### config.mk
export PLATFORM = asap7
export DESIGN_NAME = updown_pulse_gen
export DESIGN_NICKNAME = d
export VERILOG_FILES = /design/src/rtl/pulse_pkg.sv /design/src/rtl/cycle_timer.sv /design/src/rtl/updown_pulse_gen.sv
export SDC_FILE = /design/constraint.sdc
export NUM_CORES = 1
export LEC_CHECK = 0
export BUFFER_PORTS_ARGS = -buffer_cell BUFx3_ASAP7_75t_R
export CAP_MARGIN = 15
export CORE_MARGIN = 2
export CORE_UTILIZATION = 61
export CORNER = TC
export DETAILED_ROUTE_END_ITERATION = 8
export PLACE_DENSITY = 0.82
export SYNTH_ARGS = -nofsm -noshare
export SYNTH_HDL_FRONTEND = slang
export SYNTH_SLANG_ARGS = --single-unit
### constraint.sdc
# times in ps, capacitances in fF
create_clock -name CLK -period 810 [get_ports CLK]
set_input_delay 162 -clock CLK [delete_from_list [all_inputs] [get_ports CLK]]
set_output_delay 162 -clock CLK [all_outputs]
set_load 0.5 [all_outputs]
### src/rtl/pulse_pkg.sv
// Shared state encoding, default sizing and timer-width helper for the
// up/down pulse generator.
package pulse_pkg;

  typedef logic [1:0] state_t;

  localparam state_t S_IDLE  = 2'd0;
  localparam state_t S_PULSE = 2'd1;
  localparam state_t S_GAP   = 2'd2;

  localparam int PULSE_CYC_DEF = 10;
  localparam int GAP_CYC_DEF   = 1;
  localparam int CNT_W_DEF     = 8;

  // Timer holds duration-1 down to 0, so it needs bits for max_cyc-1 only.
  function automatic int timer_w(input int max_cyc);
    return (max_cyc > 1) ? $clog2(max_cyc) : 1;
  endfunction

endpackage

### src/rtl/cycle_timer.sv
// Loadable down-counter; expiry flag marks the last cycle of a PULSE or GAP.
module cycle_timer #(
  parameter int W = 4
) (
  input  logic         clk_i,
  input  logic         rst_i,
  input  logic         load_i,
  input  logic [W-1:0] load_val_i,
  input  logic         en_i,
  output logic         expired_o
);

  logic [W-1:0] cnt_q, cnt_d;

  always_comb begin
    cnt_d = cnt_q;
    if (load_i) begin
      cnt_d = load_val_i;
    end else if (en_i && (cnt_q != '0)) begin
      cnt_d = cnt_q - W'(1);
    end
  end

  always_ff @(posedge clk_i or posedge rst_i) begin
    if (rst_i) begin
      cnt_q <= '0;
    end else begin
      cnt_q <= cnt_d;
    end
  end

  assign expired_o = (cnt_q == '0);

endmodule

### src/rtl/updown_pulse_gen.sv
// Emits REQ_COUNT fixed-width pulses on UP_OUT/DOWN_OUT, each followed by a gap.
//   state | meaning
//   IDLE  | ready for a request, both outputs low
//   PULSE | one output high for PULSE_CYC cycles
//   GAP   | both outputs low for GAP_CYC cycles
module updown_pulse_gen
  import pulse_pkg::*;
#(
  parameter int PULSE_CYC = PULSE_CYC_DEF,
  parameter int GAP_CYC   = GAP_CYC_DEF,
  parameter int CNT_W     = CNT_W_DEF
) (
  input  logic             CLK,
  input  logic             RST,
  input  logic             REQ_VALID,
  output logic             REQ_READY,
  input  logic             REQ_DIR,
  input  logic             REQ_ALT,
  input  logic [CNT_W-1:0] REQ_COUNT,
  input  logic             ABORT,
  output logic             UP_OUT,
  output logic             DOWN_OUT,
  output logic             BUSY,
  output logic             DONE
);

  localparam int MAX_CYC = (PULSE_CYC > GAP_CYC) ? PULSE_CYC : GAP_CYC;
  localparam int TW      = timer_w(MAX_CYC);
  localparam logic [TW-1:0] P_LOAD = TW'(PULSE_CYC - 1);
  localparam logic [TW-1:0] G_LOAD = TW'(GAP_CYC - 1);

  state_t           state_q, state_d;
  logic [CNT_W-1:0] rem_q, rem_d;
  logic             dir_q, dir_d;
  logic             alt_q, alt_d;
  logic             abort_q, abort_d;
  logic             ready_q, done_q, done_d;
  logic             up_q, dn_q;
  logic             t_load, t_exp;
  logic [TW-1:0]    t_val;
  logic             accept;

  assign accept = REQ_VALID && ready_q;

  always_comb begin
    state_d = state_q;
    rem_d   = rem_q;
    dir_d   = dir_q;
    alt_d   = alt_q;
    abort_d = abort_q;
    done_d  = 1'b0;
    t_load  = 1'b0;
    t_val   = P_LOAD;
    case (state_q)
      S_IDLE: begin
        if (accept) begin
          dir_d   = REQ_DIR;
          alt_d   = REQ_ALT;
          rem_d   = REQ_COUNT;
          abort_d = 1'b0;
          if (REQ_COUNT != '0) begin
            state_d = S_PULSE;
            t_load  = 1'b1;
            t_val   = P_LOAD;
          end else begin
            done_d = 1'b1;
          end
        end
      end
      S_PULSE: begin
        // Abort wins over a same-cycle timer expiry.
        if (ABORT) begin
          state_d = S_GAP;
          rem_d   = '0;
          abort_d = 1'b1;
          t_load  = 1'b1;
          t_val   = G_LOAD;
        end else if (t_exp) begin
          state_d = S_GAP;
          if (rem_q != '0) rem_d = rem_q - CNT_W'(1);
          if (alt_q) dir_d = ~dir_q;
          t_load  = 1'b1;
          t_val   = G_LOAD;
        end
      end
      S_GAP: begin
        if (ABORT) begin
          rem_d   = '0;
          abort_d = 1'b1;
        end
        if (t_exp) begin
          if (ABORT || abort_q || (rem_q == '0)) begin
            state_d = S_IDLE;
            done_d  = !(ABORT || abort_q);
          end else begin
            state_d = S_PULSE;
            t_load  = 1'b1;
            t_val   = P_LOAD;
          end
        end
      end
      default: state_d = S_IDLE;
    endcase
  end

  always_ff @(posedge CLK or posedge RST) begin
    if (RST) begin
      state_q <= S_IDLE;
      rem_q   <= '0;
      dir_q   <= 1'b0;
      alt_q   <= 1'b0;
      abort_q <= 1'b0;
      ready_q <= 1'b0;
      done_q  <= 1'b0;
      up_q    <= 1'b0;
      dn_q    <= 1'b0;
    end else begin
      state_q <= state_d;
      rem_q   <= rem_d;
      dir_q   <= dir_d;
      alt_q   <= alt_d;
      abort_q <= abort_d;
      ready_q <= (state_d == S_IDLE);
      done_q  <= done_d;
      up_q    <= (state_d == S_PULSE) && dir_d;
      dn_q    <= (state_d == S_PULSE) && !dir_d;
    end
  end

  cycle_timer #(.W(TW)) u_timer (
    .clk_i      (CLK),
    .rst_i      (RST),
    .load_i     (t_load),
    .load_val_i (t_val),
    .en_i       (state_q != S_IDLE),
    .expired_o  (t_exp)
  );

  assign REQ_READY = ready_q;
  assign UP_OUT    = up_q;
  assign DOWN_OUT  = dn_q;
  assign DONE      = done_q;
  assign BUSY      = (state_q != S_IDLE);

endmodule

==> run summary, run 1 <==
In the synthesized netlist the async set-or-reset flop fraction comes to 100%. The total grt overflow came out at 0. The initialized floorplan defines 19 standard-cell rows. For the pin with the worst max-slew slack, the measured transition is 174 ps. The width of the die is roughly 9.5 um.

The violation count after the first detailed-route iteration came out at 53. Once detailed placement completed, the half-perimeter wirelength came to 281 um. The synthesis-to-finish area growth is 18.6%. The final critical path time including I/O delays and setup is 385 ps. Once the clock tree was built, the setup fixing pass inserted 0 buffers.

The all-layer global routing usage came out at 4.87%. The total power density per cell area came out at around 7500 nW/um2. The first global-routing pass estimated ~580 um of wire. The share of the Yosys chip area taken by registers is 43.3%.

The number of buffers added to fix hold violations after cts is 0. After detailed routing, the average wire length per cell comes to 1.72 um. The worst slack at placement is 427 ps. The area enclosed by the die boundary came out at 90.0 um2.

The final antenna diode count is 0. The number of buffers between clock root and the deepest sink is 2. The weighted congestion reported at the end of routability-driven placement is 0.562. The number of H-tree levels is 1.

The number of instances in the synthesized netlist came out at 133. For this run, the leading register cell type out of synthesis is DFFASRHQNx1_ASAP7_75t_R. The number of different library cells used by synthesis comes to 29.

The setup skew after layout is 4.45 ps. Final hold analysis gives a worst-case slack of 56.1 ps. In this run the remaining antenna-violating nets after routing total 0. Static timing analysis puts the maximum clock frequency at between 2 and 3 GHz. Setup violations remaining at the end of the flow were counted as 0. The post-synthesis sequential element count is 21. The most instantiated library cell after synthesis is DFFASRHQNx1_ASAP7_75t_R. The ratio of cells with drive above 1 in the final layout is 23.5%.

The worst IR drop on VDD came out at roughly 3.8 mV. Summed over all layers, the routed wires come to 358 um. The total clock sinks is 21. The data arrival time of the critical path came out at 223 ps. The die is around 9.5 um tall. The clock insertion delay at the later pin of the skew report is ~46 ps. The count of port buffers added during placement is 18. The startpoint type of the worst setup path is a flop.

Dividing the detail-routed via count by the number of cells gives 6.81. On the critical path the largest part of the delay comes from flip-flops. Pin placement for this block handled 19 I/O pins. The first TritonRoute pass finished after 3 iterations.

The final instance area is between 20 and 25 um2. The worst-case setup margin in the final layout came out at 425 ps. The total power consumption of the routed design is about 0.16 mW. The clock-pin slew of the registers on the worst-case setup and hold paths is 35 ps. The max-slew violation total from the final report came out at 0. The run finished with clean final reports. The routed via count is 1417. The number of buffers and inverters on the critical path is 1. For this run, the number of Yosys warnings is 1. The placed instances occupy a cell area of 21.5 um2. The TritonCTS clock tree is built. The largest net degree at the start of global routing is 22.

The leakage component of the power came out at 13.5 nW. The number of global-route vias before repair came out at 1257. The area fraction of the dominant cell type after synthesis is 43.3%. The hold violation count in the final report is 0.

The type of destination of the critical path is an output port. After synthesis, the mean cell area works out to 0.138 um2. The stage delay of the slowest cell on the critical path came out at 96 ps.

The category of the most critical setup path is flop to output port. The clock tree root driver cell is BUFx2_ASAP7_75t_R. The synthesized cell area is 18.4 um2.

In the post-synthesis netlist, the biggest area contributors are DFFASRHQNx1_ASAP7_75t_R, AO22x1_ASAP7_75t_R, INVx1_ASAP7_75t_R. The total core area came out at 27.7 um2. The commonest cells after synthesis are DFFASRHQNx1_ASAP7_75t_R, INVx1_ASAP7_75t_R, NOR2x1_ASAP7_75t_R, OR3x1_ASAP7_75t_R, AND4x1_ASAP7_75t_R.

The critical path required time is 648 ps. In the routed design, unresolved DRC markers number 0. TritonCTS created 3 clock buffers. The largest individual stage delay along the critical path comes from the cell DFFASRHQNx1_ASAP7_75t_R. The initial core utilization is around 66%. The total of max-cap violations is 0. Traced cell by cell, the critical path runs through NAND2x1, BUFx3.

Setup repair after global routing left no endpoint under its margin. After clock tree synthesis, the repair step resized 0 gates. The post-layout net count is 185.

The worst pin sits at a relative slew slack of 45.5%. Of all cell types, the one taking the most synthesized area is DFFASRHQNx1_ASAP7_75t_R. The largest fanout of any net on the critical path came out at 9. The total negative slack for setup checks came out at 0 ps.

The portion of the clock cycle consumed by the worst path in the final layout is 47.5%. The worst hold path belongs to the class flop to flop. The filler cell count came out at between 100 and 150.
per-layer routing:
metal	GRT usage (%)	routed length (um)	up-vias
M7	0	0	-
M6	0	0	0
M5	1.33	8	0
M4	2.13	43	10
M3	10.0	178	104
M2	10.2	127	773
M1	-	-	530
where the power goes:
part | switching, mW | internal, mW | total, mW
clock network | 0.00886 | 0.00505 | 0.0139
logic | 0.0434 | 0.0441 | 0.0875
registers | 0.0156 | 0.0462 | 0.0617
total | 0.0679 | 0.0953 | 0.163
cell usage in the layout (no fill, tap or decap), drive strengths merged:
cell type   n
TIEHI      21
OR4         1
OR5         1
AO22        8
AND2        5
OR3         9
AOI21       6
AOI211      1
BUF        22
AND3        5
OR2         2
OAI22       1
OA211       2
NAND2       5
XNOR2       2
AND5        2
DFFASRHQN  21
INV        19
AND4        9
NOR2        9
OAI21       2
AO21        6
AO221       1
OA21        5
AO32        5
per-stage QoR:
| stage | instances | utilization [%] |
|---|---|---|
| final | 208 | 78.7 |
| after global routing | 208 | 78.7 |
| after CTS | 208 | 78.7 |
| after detailed placement | 204 | 77.6 |
| after global placement | 204 | 77.6 |
| after floorplan | 153 | - |
final timing paths:
path | cells past startpoint | slack [ps] | start | endpoint
setup / recovery | 2 | 425 | state_q[1] | BUSY
hold / removal | 1 | 56 | abort_q | abort_q
setup reg to reg | 5 | 501 | state_q[0] | rem_q[5]
hold reg to reg | 1 | 56 | abort_q | abort_q
max in group asynchronous | 2 | 626 | RST | rem_q[6]
min in group asynchronous | 2 | 150 | RST | rem_q[4]
sequential cells by signal, summed over array words and instances, names as in the netlist:
name,count
rem_q,8
u_timer.cnt_q,4
state_q,2
DONE,1
DOWN_OUT,1
REQ_READY,1
UP_OUT,1
abort_q,1
alt_q,1
dir_q,1
cell type report:
class	instances	area [um2]	share of cell area, %
sequential	21	7.96	36.5
clock buffer	4	0.292	1.34
inverter	19	0.831	3.81
tie	21	0.919	4.21
timing repair buffer	18	1.57	7.22
multi-input combinational	87	9.11	41.8
tap	38	1.11	5.08
cells by family (layout without fill, tap and decap cells):
logic type / count (synthesis) / in the layout / synth area share, %
AO/OA/AOI/OAI: 37 / 37 / 23.5
XOR/XNOR: 2 / 2 / 1.74
buffers and inverters: 24 / 41 / 6.90
flip-flops: 21 / 21 / 43.3
other: 1 / 21 / 0.238
AND/OR/NAND/NOR: 48 / 48 / 24.3
No activity file was read; power rests on OpenSTA's default activity.
==> inputs of run 2 (changes only) <==
Settings changed: CORE_UTILIZATION 61 to 51, PLACE_DENSITY 0.82 to 0.73.
Clock period 810 ps to 330 ps, I/O delays scaled along.
==> run 2 against run 1 <==
Combinational power rose to 2.6 times the previous value. Via count up 1.4%. Worst setup slack worse by 380 ps. Flip-flop and latch count unchanged. First-iteration DRC count down 26%. Register-to-register slack worse by 450 ps. Non-clock buffer count up 3. Critical path type unchanged. Worst hold slack worse by 24 ps. Clock power rose to 3.3 times the previous value. Cell count up 3.4%.
==> run summary, run 2 (synthesis results as in run 1) <==
The run finished with clean final reports. The count of nets left with antenna violations once routing finished came out at 0. For this design, the sink count on the clock tree is 21. The endpoint identified for the worst register-to-register timing path is rem_q[0].

The ratio of cells with drive above 1 in the final layout is 24.9%. The post-route DRC violation count came out at 0. Cell internal power was estimated by the tool at roughly 0.25 mW. The number of flip-flops under the largest register name is 8.

The HPWL after detailed placement came out at 292 um. The largest fanout of any net on the critical path came out at 7. The final critical path time including I/O delays and setup came out at 282 ps. The max-slew violation total from the final report came out at 0. The worst hold path class is input port to flop. The relative contribution of combinational cells to total power came out at between 50% and 60%. The category of the most critical setup path is flop to output port. The sum of M3 wire segment lengths after detailed routing came out at 177 um. In the final design database the tool counted around 190 nets.

The first-pass GRT wire length is ~610 um. The worst min-delay path endpoint is rem_q[7]. Buffers inserted during clock tree synthesis total 3.

The weighted congestion reported at the end of routability-driven placement came out at 0.492. Relative to the synthesized area, the layout overhead comes to 21.3%. The total of max-cap violations came out at 0. The number of buffers added to fix hold violations after cts is 0. Data on the critical path is required at its endpoint by 264 ps. The startpoint type of the worst setup path is a flop. The initial core utilization came out at a little over half. The slew of the pin with the lowest slew margin is 171 ps.

The switching power came out at 0.171 mW. Entering global routing, the biggest net connects 22 pins. The final number of setup-violating endpoints is 0. The post-route M2 wirelength is 142 um. For this design the static power due to leakage is 14.1 nW. The iteration count of the initial detailed-routing pass came out at 4. The area enclosed by the die boundary is 100 um2. Measured in cells, the most critical reg-to-reg path has a length of 5. In this run, flip-flops and latches consume 34.6% of the power. The filler cell count came out at 187. In the final layout, the registers with the most flip-flops are rem_q x8, u_timer.cnt_q x4, state_q x2. The detailed-route wire length came out at ~370 um. TritonCTS built the clock tree.

The floorplan has 21 rows. After global routing the overflow that remains totals 0. The origin of the worst min-delay path is REQ_COUNT[7]. Registers take 7.96 um2. The total setup buffers inserted after CTS came out at 0. The total core area is about 34 um2. Setup slack on the worst reg-to-reg path comes out at around 50 ps. The die is 10.0 um tall. The clock insertion delay at the later pin of the skew report is 49 ps. The startpoint of the lowest-slack register-to-register path is rem_q[2]. The worst-case headroom to the max-slew limit came out at 46.5%. The clock passes through at most 2 buffers. The number of global-route vias before repair is 1273. The setup skew after layout came out at about 4.7 ps. After clock tree synthesis, the clock-pin slew on the worst setup and hold paths is around 38 ps.

The worst IR drop on VDD is 4.97 mV. After routing, the total negative slack on setup checks comes to 0 ps. The tree is rooted in a BUFx2_ASAP7_75t_R. In the layout the commonest cells are DFFASRHQNx1_ASAP7_75t_R, TIEHIx1_ASAP7_75t_R, BUFx3_ASAP7_75t_R.

Static timing analysis puts the maximum clock frequency at ~3.6 GHz. For the worst setup path, the data arrival time is roughly 220 ps. The hold violation count in the final report is 0.

The length of routed M4 wiring is between 30 and 40 um. The clock network fraction of total power is between 10% and 20%. The portion of the clock cycle consumed by the worst path in the final layout is a little under nine tenths.

The type of destination of the critical path is an output port. The count of instances resized after the clock tree is built came out at 0. The switching power as a share of total power is 40.7%.

The number of H-tree levels is 1. Setup repair after global routing left no endpoint under its margin. The footprint of the multi-input gates came out at 9.11 um2. The wire length per cell after detailed routing came out at 1.72 um. More flip-flops sit in one register than any other, and that register is rem_q. The I/O pin count is 19. The via density per instance came out at 6.68.

The total power density per cell area came out at 18800 nW/um2. In this run the horizontal extent of the chip is roughly 10 um. The violation count after the first detailed-route iteration is 39. The design draws 0.420 mW. The all-layer global routing usage is under 10%. The routed via count came out at 1437.

The worst hold path passes through 2 cells. Buffers placed on the I/O ports in this run total 18. The repair_antennas step left the layout with diodes totalling 0.
-- run 2: changes by cell type in the layout (fill, tap and decap cells not counted), sizes merged --
| cell | previous run | this run |
|---|---|---|
| BUF | 22 | 25 |
-- run 2: layer usage --
layer / up-vias / share of wire (%) / GRT usage [%]
M1: 536 / - / -
M2: 765 / 38 / 10.8
M3: 119 / 48 / 8.91
M4: 15 / 10 / 1.34
M5: 2 / 3.2 / 1.13
M6: 0 / 0 / 0
M7: - / 0 / 0
-- run 2: how the worst max path moves through the flow --
stage,startpoint,slack (ps),endpoint
6_report,state_q[1],48,BUSY
3_5_place_dp,REQ_COUNT[3],42,DOWN_OUT
2_1_floorplan,u_timer.cnt_q[0],48,DOWN_OUT
4_1_cts,state_q[1],48,BUSY
3_3_place_gp,REQ_COUNT[3],46,DOWN_OUT
5_1_grt,state_q[1],42,BUSY
-- run 2: critical path, stage by stage (launching register included) --
cell and delay, ps:
DFFASRHQNx1_ASAP7_75t_R 73, BUFx3_ASAP7_75t_R 33, NAND2x1_ASAP7_75t_R 32, BUFx3_ASAP7_75t_R 27
-- run 2: stage by stage --
| step | util [%] | instance area [um2] | setup slack, ps | hold WS [ps] | instances |
|---|---|---|---|---|---|
| after global placement | 65.0 | 21.9 | 45.5 | 56.1 | 211 |
| after floorplan | - | 19.3 | 48.2 | 54.4 | 153 |
| after detailed placement | 65.0 | 21.9 | 42.0 | 58.5 | 211 |
| final | 66.2 | 22.3 | 48.4 | 32.5 | 215 |
| after CTS | 66.2 | 22.3 | 48.4 | 32.2 | 215 |
| after global routing | 66.2 | 22.3 | 42.0 | 31.4 | 215 |
-- run 2: power groups by stage --
stage                     registers [mW]  logic (mW)  clock network (mW)
after global routing               0.147       0.239              0.0479
final                              0.145       0.229              0.0458
after floorplan                    0.142       0.198                   0
after global placement             0.147       0.224                   0
after detailed placement           0.147       0.226                   0
after CTS                          0.145       0.228              0.0460
-- run 2: final cells by class --
class,instances,share of cell area (%)
repair buffers,21,8.24
inverters,19,3.73
well taps,42,5.49
multi-input cells,87,40.8
tie cells,21,4.12
flip-flops and latches,21,35.7
clock buffers,4,1.90
==> inputs of run 3 (changes only) <==
Settings changed: CORE_UTILIZATION 51 to 40, PLACE_DENSITY 0.73 to 0.6, REMOVE_ABC_BUFFERS from default to 1.
==> run 3 against run 2 <==
Cell count is 3.7% higher. Clock power is 22% lower. Critical path depth stayed put. Sequential share of layout area is 0.35 points lower. Flip-flop and latch count stayed put. Critical path type unchanged. Largest cell class unchanged.
==> run summary, run 3 (synthesis results as in run 1) <==
The setup skew after layout is 4.20 ps. The all-layer global routing usage came out at 4.39%. Counting along the longest clock path gives a buffer depth of 2. The initial core utilization came out at 42.4%. The first global-routing pass estimated 641 um of wire. The portion of the clock cycle consumed by the worst path in the final layout is 89.7%. The iteration count of the initial detailed-routing pass came out at 3. Summing all multi-input logic gate instances after layout gives 9.11 um2.

The number of buffers and inverters on the critical path is 2. The logic depth of the worst path, buffers included came out at 3. The filler cell count came out at 260.

The total negative slack for setup checks came out at 0 ps. Clock-pin slew was measured on the worst setup and hold paths at 36 ps. The die covers 116 um2. The hold violation count in the final report is 0. In the routed layout, each cell is associated on average with a via count of 6.39. Wires add up to 400 um. The total of max-cap violations came out at 0. The number of rows created at floorplan is 24. The number of global-route vias before repair was 1365. By startpoint and endpoint, the worst setup path is classified as flop to output port. More flip-flops sit in one register than any other, and that register is rem_q. The flow ran to the end, and the final reports show no timing, DRC or antenna violations. In this run, post-CTS repair resized a total of 0 instances. The number of clock buffers added by TritonCTS is 3.

The cell count after placement is 219. STA classifies the critical path endpoint as an output port. The final critical path time including I/O delays and setup came out at 296 ps. The total power density per cell area is 18300 nW/um2.

The startpoint identified for the worst register-to-register timing path is u_timer.cnt_q[1]. The stage delay of the slowest cell on the critical path is about 89 ps. The final number of setup-violating endpoints came out at 0. The endpoint of the worst register-to-register path is DOWN_OUT. The width of the die came out at 10.8 um. At the pin with the least slew margin, the transition time is roughly 180 ps. CTS built an H-tree with a depth of 1. For this run, the number of standard cells in the final layout without fillers is 223. The signal on the critical path passes through BUFx3, NAND2x1, BUFx3. The leakage component of the power came out at 14.1 nW. The synthesis-to-finish area growth is 22.5%. The TritonCTS clock tree is built. The critical path required time is ~260 ps. The number of flip-flops under the largest register name is 8. On the critical path, the stage with the largest delay is an instance of DFFASRHQNx1_ASAP7_75t_R. Setup repair after global routing left no endpoint under its margin. For this run, the post-layout net count is 190.

The number of cells on the worst reg-to-reg path came out at 5. Summing over every cut layer, the via total after detailed routing is 1426. On the critical path the largest part of the delay comes from flip-flops. After clock tree synthesis, the flow added hold-fix buffers numbering 0. The clock insertion delay at the later pin of the skew report came out at 48 ps. In the final layout, the registers with the most flip-flops are rem_q x8, u_timer.cnt_q x4, state_q x2. The largest net degree at the start of global routing came out at 22.

Registers take approximately 8 um2. The worst-case setup margin in the final layout is about 34 ps. STA classifies the critical path startpoint as a flop. The ratio of cells with drive above 1 in the final layout came out at 25.7%. The total core area is 43.4 um2. The clock drives 21 sinks.

Total power for the finished layout comes to 0.413 mW. Measured against its own limit, the worst slew margin works out to approximately 42%. By instance count, the cell type seen most on the critical path is BUFx3_ASAP7_75t_R. The weighted congestion reported at the end of routability-driven placement is 0.530. The total setup buffers inserted after CTS came out at 0. The detailed router finished its first iteration with 41 violations.

The die extent in y is 10.8 um. In the layout the commonest cells are BUFx3_ASAP7_75t_R, DFFASRHQNx1_ASAP7_75t_R, TIEHIx1_ASAP7_75t_R. Following the worst setup path forward leads to its endpoint at BUSY. The tightest min-delay check is of the input port to flop type. The final antenna diode count is 0. The post-route DRC violation count came out at 0.

The HPWL after detailed placement came out at around 310 um. The count of nets left with antenna violations once routing finished came out at 0. The wire length per cell after detailed routing is 1.79 um. The max-slew violation total from the final report came out at 0.

The leading cell type in the layout, fill and taps excluded is BUFx3_ASAP7_75t_R. CTS placed an instance of BUFx2_ASAP7_75t_R at the clock tree root. The data arrival time of the critical path came out at roughly 230 ps.

The setup slack of the worst register-to-register path is 46 ps. The I/O pin count came out at 19. The worst-case IR drop observed on VDD is 2.59 mV. The total overflow left after global routing is 0.

Based on the critical path, the design can be clocked at up to 3.38 GHz. The worst slack at placement is approximately 41 ps. During placement, the flow inserted port buffers numbering 18. In this run the worst setup path begins at state_q[1].

The largest fanout of any net on the critical path is 7.
run 3: how the worst min path moves through the flow:
| stage | start | to | slack [ps] | cells past startpoint |
|---|---|---|---|---|
| after floorplan | abort_q | abort_q | 54 | 1 |
| after global placement | abort_q | abort_q | 59 | 1 |
| after detailed placement | abort_q | abort_q | 58 | 1 |
| after CTS | REQ_COUNT[7] | rem_q[7] | 32 | 2 |
| after global routing | REQ_COUNT[7] | rem_q[7] | 29 | 2 |
| final | REQ_COUNT[7] | rem_q[7] | 32 | 2 |
run 3: final cells by class:
cell class / count / area share, %
Clock buffer: 4 / 1.29
Timing Repair Buffer: 23 / 8.93
Inverter: 19 / 3.69
Tie cell: 21 / 4.08
Multi-Input combinational cell: 87 / 40.5
Tap cell: 48 / 6.21
Sequential cell: 21 / 35.3
run 3: stage by stage:
step | area, um2 | hold slack, ps | utilization (%)
floorplan | 18.8 | 54.4 | -
global placement | 22.2 | 58.6 | 51.2
detailed placement | 22.2 | 57.9 | 51.2
CTS | 22.5 | 32.3 | 51.9
global route | 22.5 | 29.4 | 51.9
finish | 22.5 | 32.4 | 51.9
run 3: layer usage:
metal	global-route usage [%]	vias up	wire length [um]
M1	-	540	-
M2	8.85	799	144
M3	8.99	69	206
M4	1.45	18	28
M5	2.07	0	20
M6	0	0	0
M7	0	-	0
run 3: where the power goes:
part	total, mW	switching, mW	internal, mW
combinational	0.233	0.115	0.117
sequential	0.145	0.0317	0.113
clock	0.0356	0.0232	0.0124
